<file path="config.mk">
export PLATFORM = ihp-sg13g2
export DESIGN_NAME = active_list_ctrl_flat
export DESIGN_NICKNAME = d
export VERILOG_FILES = /design/src/rtl/active_list_ctrl_if.sv /design/src/rtl/active_list_ctrl.sv /design/src/flat_wrapper.sv
export SDC_FILE = /design/constraint.sdc
export NUM_CORES = 1
export LEC_CHECK = 0
export ABC_AREA = 1
export BUFFER_PORTS_ARGS = -buffer_cell sg13g2_buf_2
export CORE_MARGIN = 20
export CORE_UTILIZATION = 51
export CTS_CLUSTER_DIAMETER = 100
export DETAILED_ROUTE_END_ITERATION = 8
export PLACE_DENSITY = 0.71
export SETUP_SLACK_MARGIN = 0.02
export SLEW_MARGIN = 20
export SYNTH_ARGS = -nofsm -noshare
export SYNTH_HDL_FRONTEND = slang
export SYNTH_SLANG_ARGS = --single-unit
</file>
<file path="constraint.sdc">
create_clock -name clk -period 1.5 [get_ports clk]
set_clock_uncertainty 0.15 [all_clocks]
set_input_delay 0.075 -clock clk [delete_from_list [all_inputs] [get_ports clk]]
set_output_delay 0.075 -clock clk [all_outputs]
set_load 0.01 [all_outputs]
</file>
<file path="src/rtl/active_list_ctrl_if.sv">
// Bundle between rename/writeback/flush producers and the active-list controller.
// ACTIVE_LIST_ERR_EN adds the sticky err signal.
interface active_list_ctrl_if #(
  parameter int REG_ADDR_WIDTH  = 5,
  parameter int FREE_LIST_WIDTH = 3
) ();
  logic                        alloc_valid;
  logic                        alloc_wb_reg;
  logic [REG_ADDR_WIDTH-1:0]   alloc_virtual_addr;
  logic [REG_ADDR_WIDTH:0]     alloc_physical_addr;
  logic [REG_ADDR_WIDTH:0]     alloc_old_physical_addr;
  logic                        alloc_ready;
  logic [FREE_LIST_WIDTH-1:0]  alloc_index;
  logic                        wb_reg_in;
  logic [FREE_LIST_WIDTH-1:0]  active_list_index_in;
  logic                        flush;
  logic                        commit_valid;
  logic                        commit_wb_reg;
  logic [REG_ADDR_WIDTH-1:0]   commit_virtual_addr;
  logic [REG_ADDR_WIDTH:0]     commit_physical_addr;
  logic [REG_ADDR_WIDTH:0]     free_physical_addr;
  logic                        rollback_valid;
  logic [REG_ADDR_WIDTH-1:0]   rollback_virtual_addr;
  logic [REG_ADDR_WIDTH:0]     rollback_physical_addr;
  logic [REG_ADDR_WIDTH:0]     rollback_old_physical_addr;
  logic                        busy;
  logic [FREE_LIST_WIDTH:0]    count;
`ifdef ACTIVE_LIST_ERR_EN
  logic                        err;
`endif

  modport master (
    output alloc_valid, alloc_wb_reg, alloc_virtual_addr, alloc_physical_addr,
           alloc_old_physical_addr, wb_reg_in, active_list_index_in, flush,
    input  alloc_ready, alloc_index, commit_valid, commit_wb_reg, commit_virtual_addr,
           commit_physical_addr, free_physical_addr, rollback_valid, rollback_virtual_addr,
           rollback_physical_addr, rollback_old_physical_addr, busy, count
`ifdef ACTIVE_LIST_ERR_EN
    , input err
`endif
  );

  modport slave (
    input  alloc_valid, alloc_wb_reg, alloc_virtual_addr, alloc_physical_addr,
           alloc_old_physical_addr, wb_reg_in, active_list_index_in, flush,
    output alloc_ready, alloc_index, commit_valid, commit_wb_reg, commit_virtual_addr,
           commit_physical_addr, free_physical_addr, rollback_valid, rollback_virtual_addr,
           rollback_physical_addr, rollback_old_physical_addr, busy, count
`ifdef ACTIVE_LIST_ERR_EN
    , output err
`endif
  );
endinterface

</file>
<file path="src/rtl/active_list_ctrl.sv">
// In-order retirement active list: alloc at tail, commit oldest done entry, youngest-first rollback on flush.
// Commit/rollback pulses are registered; optional sticky err under ACTIVE_LIST_ERR_EN.
module active_list_ctrl #(
  parameter int REG_ADDR_WIDTH  = 5,
  parameter int FREE_LIST_WIDTH = 3
) (
  input  logic           clk,
  input  logic           rst_n,
  active_list_ctrl_if.slave bus
);
  localparam int DEPTH = 1 << FREE_LIST_WIDTH;
  localparam int AW    = REG_ADDR_WIDTH;
  localparam int IW    = FREE_LIST_WIDTH;
  localparam logic [0:0] IDLE     = 1'b0;
  localparam logic [0:0] ROLLBACK = 1'b1;

  logic [IW:0]      head_q, head_d, tail_q, tail_d, ptr_q, ptr_d;
  logic [0:0]       state_q, state_d;
  logic [DEPTH-1:0] valid_q, valid_d, done_q, done_d;

  logic             ent_wb_q    [DEPTH];
  logic [AW-1:0]    ent_vaddr_q [DEPTH];
  logic [AW:0]      ent_paddr_q [DEPTH];
  logic [AW:0]      ent_old_q   [DEPTH];

  logic             cv_q, cv_d, cwb_q, cwb_d, rv_q, rv_d;
  logic [AW-1:0]    cva_q, cva_d, rva_q, rva_d;
  logic [AW:0]      cpa_q, cpa_d, fpa_q, fpa_d, rpa_q, rpa_d, ropa_q, ropa_d;

  logic [IW-1:0]    head_idx, tail_idx, ptr_idx, cmp_idx;
  logic             empty, full, idle, alloc_do;

  assign head_idx = head_q[IW-1:0];
  assign tail_idx = tail_q[IW-1:0];
  assign ptr_idx  = ptr_q[IW-1:0];
  assign cmp_idx  = bus.active_list_index_in;
  assign empty    = (head_q == tail_q);
  assign full     = (head_idx == tail_idx) && (head_q[IW] != tail_q[IW]);
  assign idle     = (state_q == IDLE);
  assign alloc_do = idle && !bus.flush && bus.alloc_valid && !full;

  always_comb begin
    head_d  = head_q;
    tail_d  = tail_q;
    ptr_d   = ptr_q;
    state_d = state_q;
    valid_d = valid_q;
    done_d  = done_q;
    cv_d = 1'b0; cwb_d = 1'b0; cva_d = '0; cpa_d = '0; fpa_d = '0;
    rv_d = 1'b0; rva_d = '0; rpa_d = '0; ropa_d = '0;
    if (idle) begin
      if (bus.flush) begin
        if (!empty) begin
          state_d = ROLLBACK;
          ptr_d   = tail_q - 1'b1;
        end
      end else begin
        // Uses pre-edge valid, so a completion aimed at the entry being allocated is dropped.
        if (bus.wb_reg_in && valid_q[cmp_idx])
          done_d[cmp_idx] = 1'b1;
        if (valid_q[head_idx] && done_q[head_idx]) begin
          cv_d  = 1'b1;
          cwb_d = ent_wb_q[head_idx];
          cva_d = ent_vaddr_q[head_idx];
          cpa_d = ent_paddr_q[head_idx];
          fpa_d = ent_old_q[head_idx];
          valid_d[head_idx] = 1'b0;
          head_d = head_q + 1'b1;
        end
        if (alloc_do) begin
          valid_d[tail_idx] = 1'b1;
          done_d[tail_idx]  = 1'b0;
          tail_d = tail_q + 1'b1;
        end
      end
    end else begin
      rv_d   = 1'b1;
      rva_d  = ent_vaddr_q[ptr_idx];
      rpa_d  = ent_paddr_q[ptr_idx];
      ropa_d = ent_old_q[ptr_idx];
      valid_d[ptr_idx] = 1'b0;
      if (ptr_q == head_q) begin
        tail_d  = head_q;
        state_d = IDLE;
      end else begin
        ptr_d = ptr_q - 1'b1;
      end
    end
  end

  always_ff @(posedge clk or negedge rst_n) begin
    if (!rst_n) begin
      head_q <= '0; tail_q <= '0; ptr_q <= '0; state_q <= IDLE;
      valid_q <= '0; done_q <= '0;
      cv_q <= 1'b0; cwb_q <= 1'b0; cva_q <= '0; cpa_q <= '0; fpa_q <= '0;
      rv_q <= 1'b0; rva_q <= '0; rpa_q <= '0; ropa_q <= '0;
    end else begin
      head_q <= head_d; tail_q <= tail_d; ptr_q <= ptr_d; state_q <= state_d;
      valid_q <= valid_d; done_q <= done_d;
      cv_q <= cv_d; cwb_q <= cwb_d; cva_q <= cva_d; cpa_q <= cpa_d; fpa_q <= fpa_d;
      rv_q <= rv_d; rva_q <= rva_d; rpa_q <= rpa_d; ropa_q <= ropa_d;
    end
  end

  // Payload storage needs no reset: valid bits gate every read.
  always_ff @(posedge clk) begin
    if (alloc_do) begin
      ent_wb_q[tail_idx]    <= bus.alloc_wb_reg;
      ent_vaddr_q[tail_idx] <= bus.alloc_virtual_addr;
      ent_paddr_q[tail_idx] <= bus.alloc_physical_addr;
      ent_old_q[tail_idx]   <= bus.alloc_old_physical_addr;
    end
  end

`ifdef ACTIVE_LIST_ERR_EN
  logic err_q;
  always_ff @(posedge clk or negedge rst_n) begin
    if (!rst_n)
      err_q <= 1'b0;
    else if (idle && bus.wb_reg_in && (!valid_q[cmp_idx] || done_q[cmp_idx]))
      err_q <= 1'b1;
  end
  assign bus.err = err_q;
`endif

  assign bus.alloc_ready                = idle && !full;
  assign bus.alloc_index                = tail_idx;
  assign bus.busy                       = (state_q == ROLLBACK);
  assign bus.count                      = tail_q - head_q;
  assign bus.commit_valid               = cv_q;
  assign bus.commit_wb_reg              = cwb_q;
  assign bus.commit_virtual_addr        = cva_q;
  assign bus.commit_physical_addr       = cpa_q;
  assign bus.free_physical_addr         = fpa_q;
  assign bus.rollback_valid             = rv_q;
  assign bus.rollback_virtual_addr      = rva_q;
  assign bus.rollback_physical_addr     = rpa_q;
  assign bus.rollback_old_physical_addr = ropa_q;
endmodule

</file>
<file path="src/flat_wrapper.sv">
// flat-port wrapper written by rule: the top's interface ports become plain ports
module active_list_ctrl_flat 
#(
  parameter int REG_ADDR_WIDTH  = 5,
  parameter int FREE_LIST_WIDTH = 3
)
  (clk, rst_n, bus_alloc_valid, bus_alloc_wb_reg, bus_alloc_virtual_addr, bus_alloc_physical_addr, bus_alloc_old_physical_addr, bus_wb_reg_in, bus_active_list_index_in, bus_flush, bus_alloc_ready, bus_alloc_index, bus_commit_valid, bus_commit_wb_reg, bus_commit_virtual_addr, bus_commit_physical_addr, bus_free_physical_addr, bus_rollback_valid, bus_rollback_virtual_addr, bus_rollback_physical_addr, bus_rollback_old_physical_addr, bus_busy, bus_count);
  active_list_ctrl_if #(.REG_ADDR_WIDTH(REG_ADDR_WIDTH), .FREE_LIST_WIDTH(FREE_LIST_WIDTH)) bus_i ();
  input  logic clk;
  input  logic rst_n;
  input wire logic [$bits(bus_i.alloc_valid)-1:0] bus_alloc_valid;
  input wire logic [$bits(bus_i.alloc_wb_reg)-1:0] bus_alloc_wb_reg;
  input wire logic [$bits(bus_i.alloc_virtual_addr)-1:0] bus_alloc_virtual_addr;
  input wire logic [$bits(bus_i.alloc_physical_addr)-1:0] bus_alloc_physical_addr;
  input wire logic [$bits(bus_i.alloc_old_physical_addr)-1:0] bus_alloc_old_physical_addr;
  input wire logic [$bits(bus_i.wb_reg_in)-1:0] bus_wb_reg_in;
  input wire logic [$bits(bus_i.active_list_index_in)-1:0] bus_active_list_index_in;
  input wire logic [$bits(bus_i.flush)-1:0] bus_flush;
  output wire logic [$bits(bus_i.alloc_ready)-1:0] bus_alloc_ready;
  output wire logic [$bits(bus_i.alloc_index)-1:0] bus_alloc_index;
  output wire logic [$bits(bus_i.commit_valid)-1:0] bus_commit_valid;
  output wire logic [$bits(bus_i.commit_wb_reg)-1:0] bus_commit_wb_reg;
  output wire logic [$bits(bus_i.commit_virtual_addr)-1:0] bus_commit_virtual_addr;
  output wire logic [$bits(bus_i.commit_physical_addr)-1:0] bus_commit_physical_addr;
  output wire logic [$bits(bus_i.free_physical_addr)-1:0] bus_free_physical_addr;
  output wire logic [$bits(bus_i.rollback_valid)-1:0] bus_rollback_valid;
  output wire logic [$bits(bus_i.rollback_virtual_addr)-1:0] bus_rollback_virtual_addr;
  output wire logic [$bits(bus_i.rollback_physical_addr)-1:0] bus_rollback_physical_addr;
  output wire logic [$bits(bus_i.rollback_old_physical_addr)-1:0] bus_rollback_old_physical_addr;
  output wire logic [$bits(bus_i.busy)-1:0] bus_busy;
  output wire logic [$bits(bus_i.count)-1:0] bus_count;
  assign bus_i.alloc_valid = bus_alloc_valid;
  assign bus_i.alloc_wb_reg = bus_alloc_wb_reg;
  assign bus_i.alloc_virtual_addr = bus_alloc_virtual_addr;
  assign bus_i.alloc_physical_addr = bus_alloc_physical_addr;
  assign bus_i.alloc_old_physical_addr = bus_alloc_old_physical_addr;
  assign bus_i.wb_reg_in = bus_wb_reg_in;
  assign bus_i.active_list_index_in = bus_active_list_index_in;
  assign bus_i.flush = bus_flush;
  assign bus_alloc_ready = bus_i.alloc_ready;
  assign bus_alloc_index = bus_i.alloc_index;
  assign bus_commit_valid = bus_i.commit_valid;
  assign bus_commit_wb_reg = bus_i.commit_wb_reg;
  assign bus_commit_virtual_addr = bus_i.commit_virtual_addr;
  assign bus_commit_physical_addr = bus_i.commit_physical_addr;
  assign bus_free_physical_addr = bus_i.free_physical_addr;
  assign bus_rollback_valid = bus_i.rollback_valid;
  assign bus_rollback_virtual_addr = bus_i.rollback_virtual_addr;
  assign bus_rollback_physical_addr = bus_i.rollback_physical_addr;
  assign bus_rollback_old_physical_addr = bus_i.rollback_old_physical_addr;
  assign bus_busy = bus_i.busy;
  assign bus_count = bus_i.count;
  active_list_ctrl #(.REG_ADDR_WIDTH(REG_ADDR_WIDTH), .FREE_LIST_WIDTH(FREE_LIST_WIDTH)) u_core (.clk(clk), .rst_n(rst_n), .bus(bus_i));
endmodule
</file>
Word-level counts from Yosys, hierarchy flattened --
Memories as Yosys holds them, arrays and structs flattened. Cells that the tools add are included. W data, S select, Z words.
Cells by class: add/sub/neg operators 5, order comparisons 8, equal/unequal tests 8, multiplexer cells 57, bitwise operators 10, reductions and logical operators 19
Operators with widths (number):
- $mux W8 | 10
- $mux W6 | 8
- $mux W4 | 8
- $and A8 B8 Y8 | 3
- $not A8 Y8 | 3
- $mux W1 | 20
- $mux W5 | 4
- $lt A3 B4 Y1 const B | 4
- $or A8 B8 Y8 | 2
- $demux W1 S3 | 4
- $ge A3 B1 Y1 const B | 4
- $logic_and A1 B1 Y1 | 11
- $bmux W1 S3 | 3
- $reduce_and A3 Y1 | 3
- $add A4 B1 Y4 const B | 2
- $eq A4 B4 Y1 | 2
- $sub A4 B1 Y4 const B | 2
- $ne A2 B1 Y1 const B | 2
- $ne A2 B2 Y1 const B | 2
- $reduce_bool A2 Y1 | 2
- $sub A4 B4 Y4 | 1
- $eq A3 B3 Y1 | 1
- $logic_not A1 Y1 | 2
- $not A1 Y1 | 2
- 2 further kinds | 2
Storage, ports and cells: flip-flop bits (word level) 66, RAM bits 144, bits of input ports 26, memories 4
Memories:
- u_core.ent_old_q | words 8, width 6, read ports 2, clocked after memory_dff 0, wr ports 1, line active_list_ctrl.sv:24 | logic [AW:0] ent_old_q [DEPTH];
- u_core.ent_paddr_q | words 8, width 6, read ports 2, clocked after memory_dff 0, wr ports 1, line active_list_ctrl.sv:23 | logic [AW:0] ent_paddr_q [DEPTH];
- u_core.ent_vaddr_q | words 8, width 5, read ports 2, clocked after memory_dff 0, wr ports 1, line active_list_ctrl.sv:22 | logic [AW-1:0] ent_vaddr_q [DEPTH];
- u_core.ent_wb_q | words 8, width 1, read ports 1, clocked after memory_dff 0, wr ports 1, line active_list_ctrl.sv:21 | logic ent_wb_q [DEPTH];

Depth between registers and ports, before layout --
Gate-level depths: netlist of run 1.
depth after elaboration 13, gate-level depth with buffers 14, gate-level depth less buffers 12

Worst setup path before layout of run 1 --
OpenSTA, ideal clock, no wires.
kind register -> register, start point register u_core.head_q[1], end point memory u_core.ent_old_q[2][1] in the netlist's numbering, library setup time 0.127 ns, arrival time 1.075 ns, slack 0.148 ns, cell stages (with the launch flop) 11, buffers on the path 3, clock period less this slack 1.352 ns, path through dfrbpq_1 > buf_16 > xor2_1 > nor2_2 > nand3_1 > nand3_1 > inv_2 > nand2_2 > buf_8 > buf_16 > o21ai_1
On the way: cells in the longest elaborated chain, start to end 6
RTL lines:
- from (decl) | line active_list_ctrl.sv:17 | logic [IW:0] head_q, head_d, tail_q, tail_d, ptr_q, ptr_d;
- from (signal assigned) | line active_list_ctrl.sv:93 | head_q <= '0; tail_q <= '0; ptr_q <= '0; state_q <= IDLE;
- from (signal assigned) | line active_list_ctrl.sv:98 | head_q <= head_d; tail_q <= tail_d; ptr_q <= ptr_d; state_q <= state_d;
- $eq A3 B3 Y1 | line active_list_ctrl.sv:38 | assign full = (head_idx == tail_idx) && (head_q[IW] != tail_q[IW]);
- $logic_and A1 B1 Y1 | line active_list_ctrl.sv:38
- $logic_not A1 Y1 | line active_list_ctrl.sv:40 | assign alloc_do = idle && !bus.flush && bus.alloc_valid && !full;
- $logic_and A1 B1 Y1 | line active_list_ctrl.sv:40
- $mux W1 | line active_list_ctrl.sv:107 | if (alloc_do) begin
- $mux W1 (not written as such) | line active_list_ctrl.sv:111 | ent_old_q[tail_idx] <= bus.alloc_old_physical_addr;
- to (decl) | line active_list_ctrl.sv:24
Every way passes these cells.

Worst setup path after layout of run 1 --
start point register u_core.head_q[0], end point memory u_core.ent_vaddr_q[3][1] in the netlist's numbering
On the way: cells in the longest elaborated chain, start to end 6
RTL lines:
- $eq A3 B3 Y1 | line active_list_ctrl.sv:38
- $logic_and A1 B1 Y1 | line active_list_ctrl.sv:38
- $logic_not A1 Y1 | line active_list_ctrl.sv:40
- $logic_and A1 B1 Y1 | line active_list_ctrl.sv:40
- $mux W1 | line active_list_ctrl.sv:107
- $mux W1 (not written as such) | line active_list_ctrl.sv:109 | ent_vaddr_q[tail_idx] <= bus.alloc_virtual_addr;
- to (decl) | line active_list_ctrl.sv:22
Every way passes these cells.

==> results of run 1 <==
-- cells in the final DEF (no fill, tap or decap), types with 9 or more instances in the layout --
cell type,instances
a22oi_1,93
nand2_1,111
nand3_1,27
buf_16,60
nor2_1,29
xnor2_1,9
nor2b_1,11
o21ai_1,162
nor2_2,30
a21o_1,9
buf_8,46
buf_2,109
nand2_2,82
a21oi_1,71
dlygate4sd3_1,26
dfrbpq_1,207
buf_1,71
a221oi_1,22
a21oi_2,16
inv_1,77
tiehi,144
and2_1,41
-- layer usage --
layer	routed length (um)	global-route usage	share of wire
Metal2	22800	0.255	0.50
Metal5	106	0	0.0023
Metal4	2710	0.00217	0.059
Metal3	20200	0.171	0.44
-- through the flow --
stage | hold slack (ns) | total power [W]
finish | 0.0574 | 0.0220
global route | 0.0640 | 0.0228
CTS | 0.0299 | 0.0213
detailed placement | 0.0984 | 0.0165
global placement | 0.0968 | 0.0164
floorplan | 0.0220 | 0.0143
-- critical path, cell delays in order (launching register included) --
cell	delay, ns
dfrbpq_2	0.21
buf_8	0.09
xor2_1	0.13
nor2_2	0.07
nand3_1	0.08
nand3_1	0.16
inv_2	0.09
nand2_2	0.08
buf_8	0.12
buf_8	0.09
nand2_1	0.05
o21ai_1	0.06
-- worst paths after layout --
| kind | startpoint | end | cells past startpoint |
|---|---|---|---|
| worst max-delay path | u_core.head_q[0] | u_core.ent_vaddr_q[3][1] | 11 |
| worst min-delay path | bus_alloc_valid | u_core.tail_q[3] | 6 |
| worst max register to register | u_core.head_q[0] | u_core.ent_vaddr_q[3][1] | 11 |
| worst min register to register | u_core.ent_wb_q[4] | u_core.ent_wb_q[4] | 2 |
| max in group asynchronous | rst_n | u_core.bus.commit_physical_addr[3] | 4 |
| min in group asynchronous | rst_n | u_core.bus.rollback_old_physical_addr[5] | 2 |
-- repair_timing --
item / 4_1_cts / 5_1_grt
setup buffers: 17 / 18
setup endpoints to repair: 120 / 181
endpoints found under the hold margin: 157 / 0
hold buffers: 26 / 0
gates resized for setup: 19 / 227
pin swaps: 1 / 8
-- cells by family (layout without fill, tap and decap cells) --
family          Yosys count  after routing  synth area share
flops                   210            210             0.540
other cells               1            144          0.000381
xor+xnor                 13             13           0.00991
simple gates            362            362             0.154
buf+inv                 167            408             0.101
compound gates          373            373             0.194
-- area by class of cell --
cell class | count | area (um2)
clock buffers | 34 | 1430
fillers | 1669 | 11500
inverters | 89 | 550
multi-input cells | 748 | 7270
flip-flops and latches | 210 | 10300
tie cells | 144 | 1050
repair buffers | 285 | 4400
-- power by group through the flow --
stage | sequential, W | clock [W] | combinational (W)
floorplan | 0.0109 | 0 | 0.00339
global placement | 0.0112 | 0 | 0.00517
detailed placement | 0.0113 | 0 | 0.00526
CTS | 0.0112 | 0.00467 | 0.00544
global route | 0.0115 | 0.00485 | 0.00652
finish | 0.0113 | 0.00466 | 0.00603
==> metrics.cfg, run 1 <==
[outcome]
status=complete, but fails checks
violations=negative setup slack

[die]
initial_utilization=0.522
taps=0
num_rows=50
design.core.area_um2=36500
die_area_um2=54400
pin_count=72
die_x_um=233
die_y_um=233

[pwr]
seq_power_share=0.515
sw_frac_of_total=0.278
p_int_w=0.0159
ir_worst_vdd_mv=26.3
p_comb_frac=0.274
p_clk_frac=0.212
p_leak_nw=927
cellPowerDensity_nw_per_um2=881
p_sw_w=0.00612

[worst_setup_path]
crit_required_ns=1.52
r2r_slack_ns=-0.03
cp.arrival_ns=1.54
start_kind=register
critPathKind=register to register
worstSetupEndpointType=register
critPathMaxFanout=8

[flow_run]
cap_violations=0

[global_routing]
antenna_found_initial=0
grt_pass1_vias=9211
grt_max_degree=9
grt.overflow.total=0
grt_pass1_wl_um=66400
grt.total_usage=0.105

[sta]
setup_viol=14
tightest_slew_ns=0.362
max_freq_mhz=656
maxSlewViolCount=0
totalNegativeSetupSlack_ns=-0.139
setup_ws_ns=-0.0255
grt_setup_unrepaired=true
drv_fanout=0
period_minus_slack_ns=1.53
period_share=1.02
hold_viol=0
slew_headroom=0.856

[clock_tree]
cts.sinks=210
clkLatencyLatePin_ns=0.31
clkSlewWorstSetupHoldPaths_ns=0.03
root_buffer=buf_8
clockBufferDepth=3
cts_tree=done
cts_buffers=32
htreeDepth=2

[layout]
diodes=0
fin_nets=1536
synthToLayoutAreaGrowth_pct=31.2
drive_above_1_share=0.245
reg_top3=u_core.ent_old_q (48), u_core.ent_paddr_q (48), u_core.ent_vaddr_q (40)
design_area_um2=25000
postLayoutCoreUtil=0.685
layout.cells.non_filler=1510

[place]
post-place-cells=1417
io_buffers=71
pre_cts_slack_ns=-0.0246
dp_hpwl_um=33200
gp_congestion=0.497
place_area_um2=21100

[route]
drc_errors=0
wl_um=45800
drtAntennaViolNets=0
routed-via-count=9524
drt_iter0_markers=681
wl_per_cell_um=30.3
firstDrtPassIters=4
viasPerCell=6.31

[logic_synthesis]
ys_seq_area_frac=0.540
syn-cell-area_um2=19000
ys_ff_latch=210
synth.most_common_cell=dfrbpq_1
synth_area_leaders=dfrbpq_1 (54%), o21ai_1 (7.7%), nand2_1 (7.1%), a22oi_1 (5.3%), a21oi_1 (4.1%)
synth_area_per_cell_um2=16.9
syn_inst=1126
synth_common_cells=dfrbpq_1 (210), nand2_1 (185), o21ai_1 (162)
synth_cell_types=31
yosysTopAreaCell=dfrbpq_1
synth_top_cell_area_share=0.540
yosysWarnings=1
ys.flop_type=dfrbpq_1

[worst_hold_path]
hold_class=input port to register

(Power assumes the default switching activity.)
==> run 2, diff against run 1 <==
ABC_AREA = unset   (was 1)
==> metrics.cfg, run 2 <==
[layout]
final_cell_mix=dfrbpq_1 (205), mux2_1 (197), tiehi (144), buf_2 (118), buf_1 (106)  ; was dfrbpq_1 (207), o21ai_1 (162), tiehi (144), nand2_1 (111), buf_2 (109)
multiInputGateArea_um2=8390  ; was 7270 um2
regArea_um2=10300  ; about the same
synthToLayoutAreaGrowth_pct=24.4  ; was 31.2%
drive_above_1_share=0.176  ; was 0.245
fill_cells=1784  ; was 1669
fin_nets=1346  ; was 1536
reg_top3=u_core.ent_old_q (48), u_core.ent_paddr_q (48), u_core.ent_vaddr_q (40)  ; unchanged
postLayoutCoreUtil=0.648  ; was 0.685
design_area_um2=24500  ; was 25000 um2
diodes=0  ; unchanged
mostFrequentLayoutCell=dfrbpq_1  ; unchanged

[worst_setup_path]
cp.arrival_ns=1.46  ; was 1.54 ns
cp.depth=8  ; was 11
crit_required_ns=1.53  ; was 1.52 ns
cp.buffers_inverters=3  ; was 4
max_stage_delay_ns=0.19  ; was 0.21 ns
critPathTopFamily=simple AND/OR/NAND/NOR gates  ; unchanged
r2r_slack_ns=0.07  ; was -0.03 ns
worst-r2r-cell-count=8  ; was 11
cp_cell_sequence=nor2_1 > and2_2 > nand3_1 > buf_2 > nor2_2 > buf_8 > buf_1 > mux2_1  ; was buf_8 > xor2_1 > nor2_2 > nand3_1 > nand3_1 > inv_2 > nand2_2 > buf_8 > buf_8 > nand2_1 > o21ai_1
worstSetupEndpointType=register  ; unchanged
start_kind=register  ; unchanged
slowest_stage=dfrbpq_1  ; was dfrbpq_2
critPathMaxFanout=5  ; was 8
critPathKind=register to register  ; unchanged

[sta]
setup_ws_ns=0.0690  ; was -0.0255 ns
period_share=0.954  ; was 1.02
totalNegativeSetupSlack_ns=0  ; was -0.139 ns
hold_viol=0  ; unchanged
period_minus_slack_ns=1.43  ; was 1.53 ns
grt_setup_unrepaired=true  ; unchanged
tightest_slew_ns=0.251  ; was 0.362 ns
max_freq_mhz=699  ; was 656 MHz
slew_headroom=0.900  ; was 0.856
setup_viol=0  ; was 14
maxSlewViolCount=0  ; unchanged
drv_fanout=0  ; unchanged

[clock_tree]
cts_buffers=32  ; unchanged
clkSlewWorstSetupHoldPaths_ns=0.03  ; about the same
cts_tree=done  ; unchanged
htreeDepth=2  ; unchanged
root_buffer=buf_8  ; unchanged
clockBufferDepth=3  ; unchanged
clkLatencyLatePin_ns=0.31  ; about the same
cts.sinks=210  ; unchanged

[route]
wl_um=43100  ; was 45800 um
drt_iter0_markers=470  ; was 681
wl_per_cell_um=32.6  ; was 30.3 um
firstDrtPassIters=4  ; unchanged
drtAntennaViolNets=0  ; unchanged
viasPerCell=6.29  ; was 6.31
routed-via-count=8306  ; was 9524
drc_errors=0  ; unchanged

[logic_synthesis]
syn-cell-area_um2=19700  ; was 19000 um2
yosysWarnings=1  ; unchanged
ys_seq_area_frac=0.522  ; was 0.540
synth_top_cell_area_share=0.522  ; was 0.540
synth_area_per_cell_um2=20.8  ; was 16.9 um2
synth_common_cells=dfrbpq_1 (210), mux2_1 (197), buf_1 (74)  ; was dfrbpq_1 (210), nand2_1 (185), o21ai_1 (162)
ys.flop_type=dfrbpq_1  ; unchanged
syn_inst=947  ; was 1126
synth.most_common_cell=dfrbpq_1  ; unchanged
yosysTopAreaCell=dfrbpq_1  ; unchanged
synth_cell_types=34  ; was 31
synth_area_leaders=dfrbpq_1 (52%), mux2_1 (18%), mux4_1 (5.0%), a22oi_1 (3.0%), buf_1 (2.7%)  ; was dfrbpq_1 (54%), o21ai_1 (7.7%), nand2_1 (7.1%), a22oi_1 (5.3%), a21oi_1 (4.1%)
ys_ff_latch=210  ; unchanged

[place]
dp_hpwl_um=32500  ; was 33200 um
pre_cts_slack_ns=-0.0289  ; was -0.0246 ns
gp_congestion=0.494  ; was 0.497
place_area_um2=22200  ; was 21100 um2
io_buffers=71  ; unchanged

[die]
die_x_um=237  ; was 233 um
die_area_um2=56000  ; was 54400 um2
taps=0  ; unchanged
num_rows=51  ; was 50
die_y_um=237  ; was 233 um
pin_count=72  ; unchanged
design.core.area_um2=37800  ; was 36500 um2
initial_utilization=0.521  ; was 0.522

[pwr]
p_total_w=0.0195  ; was 0.0220 W
ir_worst_vdd_mv=11.0  ; was 26.3 mV
cellPowerDensity_nw_per_um2=797  ; was 881 nW/um2
p_leak_nw=1010  ; was 927 nW

[worst_hold_path]
hold_class=input port to register  ; unchanged
min_path_cells=6  ; unchanged

[global_routing]
grt_max_degree=9  ; unchanged
grt.overflow.total=0  ; unchanged
grt.total_usage=0.101  ; was 0.105
antenna_found_initial=0  ; unchanged
grt_pass1_vias=8640  ; was 9211
grt_pass1_wl_um=64700  ; was 66400 um

[outcome]
status=completed  ; was complete, but fails checks

[flow_run]
cap_violations=0  ; unchanged

-- run 2: cell types whose count changed after synthesis, sizes merged, moves of 7 or more --
cell    delta
mux4      +26
mux2     +197
buf       +23
and2      -21
a22oi     -38
a21oi     -36
inv       -67
o21ai    -121
or2        +9
a221oi     -7
nand2    -155
-- run 2: cell type report --
type,instances,area share
Sequential cell,210,0.420
Multi-Input combinational cell,613,0.342
Timing Repair Buffer,297,0.132
Clock buffer,34,0.0585
Tie cell,144,0.0426
Inverter,22,0.00503
-- run 2: report_power, final --
part	internal, W	switching (W)
registers	0.00932	0.000609
logic	0.00252	0.00243
clock network	0.00304	0.00161
total	0.0149	0.00465
-- run 2: worst paths after layout --
| path | startpoint | end |
|---|---|---|
| max reg2reg | u_core.bus.busy | u_core.ent_paddr_q[5][5] |
| max in group asynchronous | rst_n | u_core.bus.rollback_virtual_addr[3] |
| min | bus_flush | u_core.valid_q[2] |
| min reg2reg | u_core.done_q[5] | u_core.done_q[5] |
| min in group asynchronous | rst_n | u_core.bus.rollback_old_physical_addr[3] |
| max | u_core.bus.busy | u_core.ent_paddr_q[5][5] |
-- run 2: cells by family (layout without fill, tap and decap cells) --
kind of cell | count (synthesis) | after routing | share of synthesized area
AND/OR/NAND/NOR | 202 | 202 | 0.0872
multiplexers | 223 | 223 | 0.232
XOR/XNOR | 15 | 15 | 0.0110
flip-flops | 210 | 210 | 0.522
buffers and inverters | 123 | 353 | 0.0569
AO/OA/AOI/OAI | 173 | 173 | 0.0908
other | 1 | 144 | 0.000368
-- run 2: worst reg2reg max path, stage by stage (launching register included) --
cell and delay, ns:
dfrbpq_1 0.19, nor2_1 0.09, and2_2 0.15, nand3_1 0.17
buf_2 0.14, nor2_2 0.08, buf_8 0.10, buf_1 0.08
mux2_1 0.16
-- run 2: what timing repair did --
action / 4_1_cts / 5_1_grt
gates resized for setup: 17 / 59
hold buffers: 27 / 0
setup endpoints to repair: 67 / 153
setup buffers: 2 / 17
endpoints found under the hold margin: 154 / 0
pin swaps: 3 / 13
cloned: 0 / 0
-- run 2: stage by stage --
stage / instances / hold WS (ns)
5_1_grt: 1320 / 0.0490
4_1_cts: 1304 / 0.0531
2_1_floorplan: 1090 / 0.0220
3_3_place_gp: 1241 / 0.127
6_report: 1320 / 0.0474
3_5_place_dp: 1241 / 0.136
-- run 2: per-layer routing --
metal	wire (um)	GRT usage
Metal4	1470	0.00180
Metal3	19900	0.168
Metal5	0	0
Metal2	21700	0.243
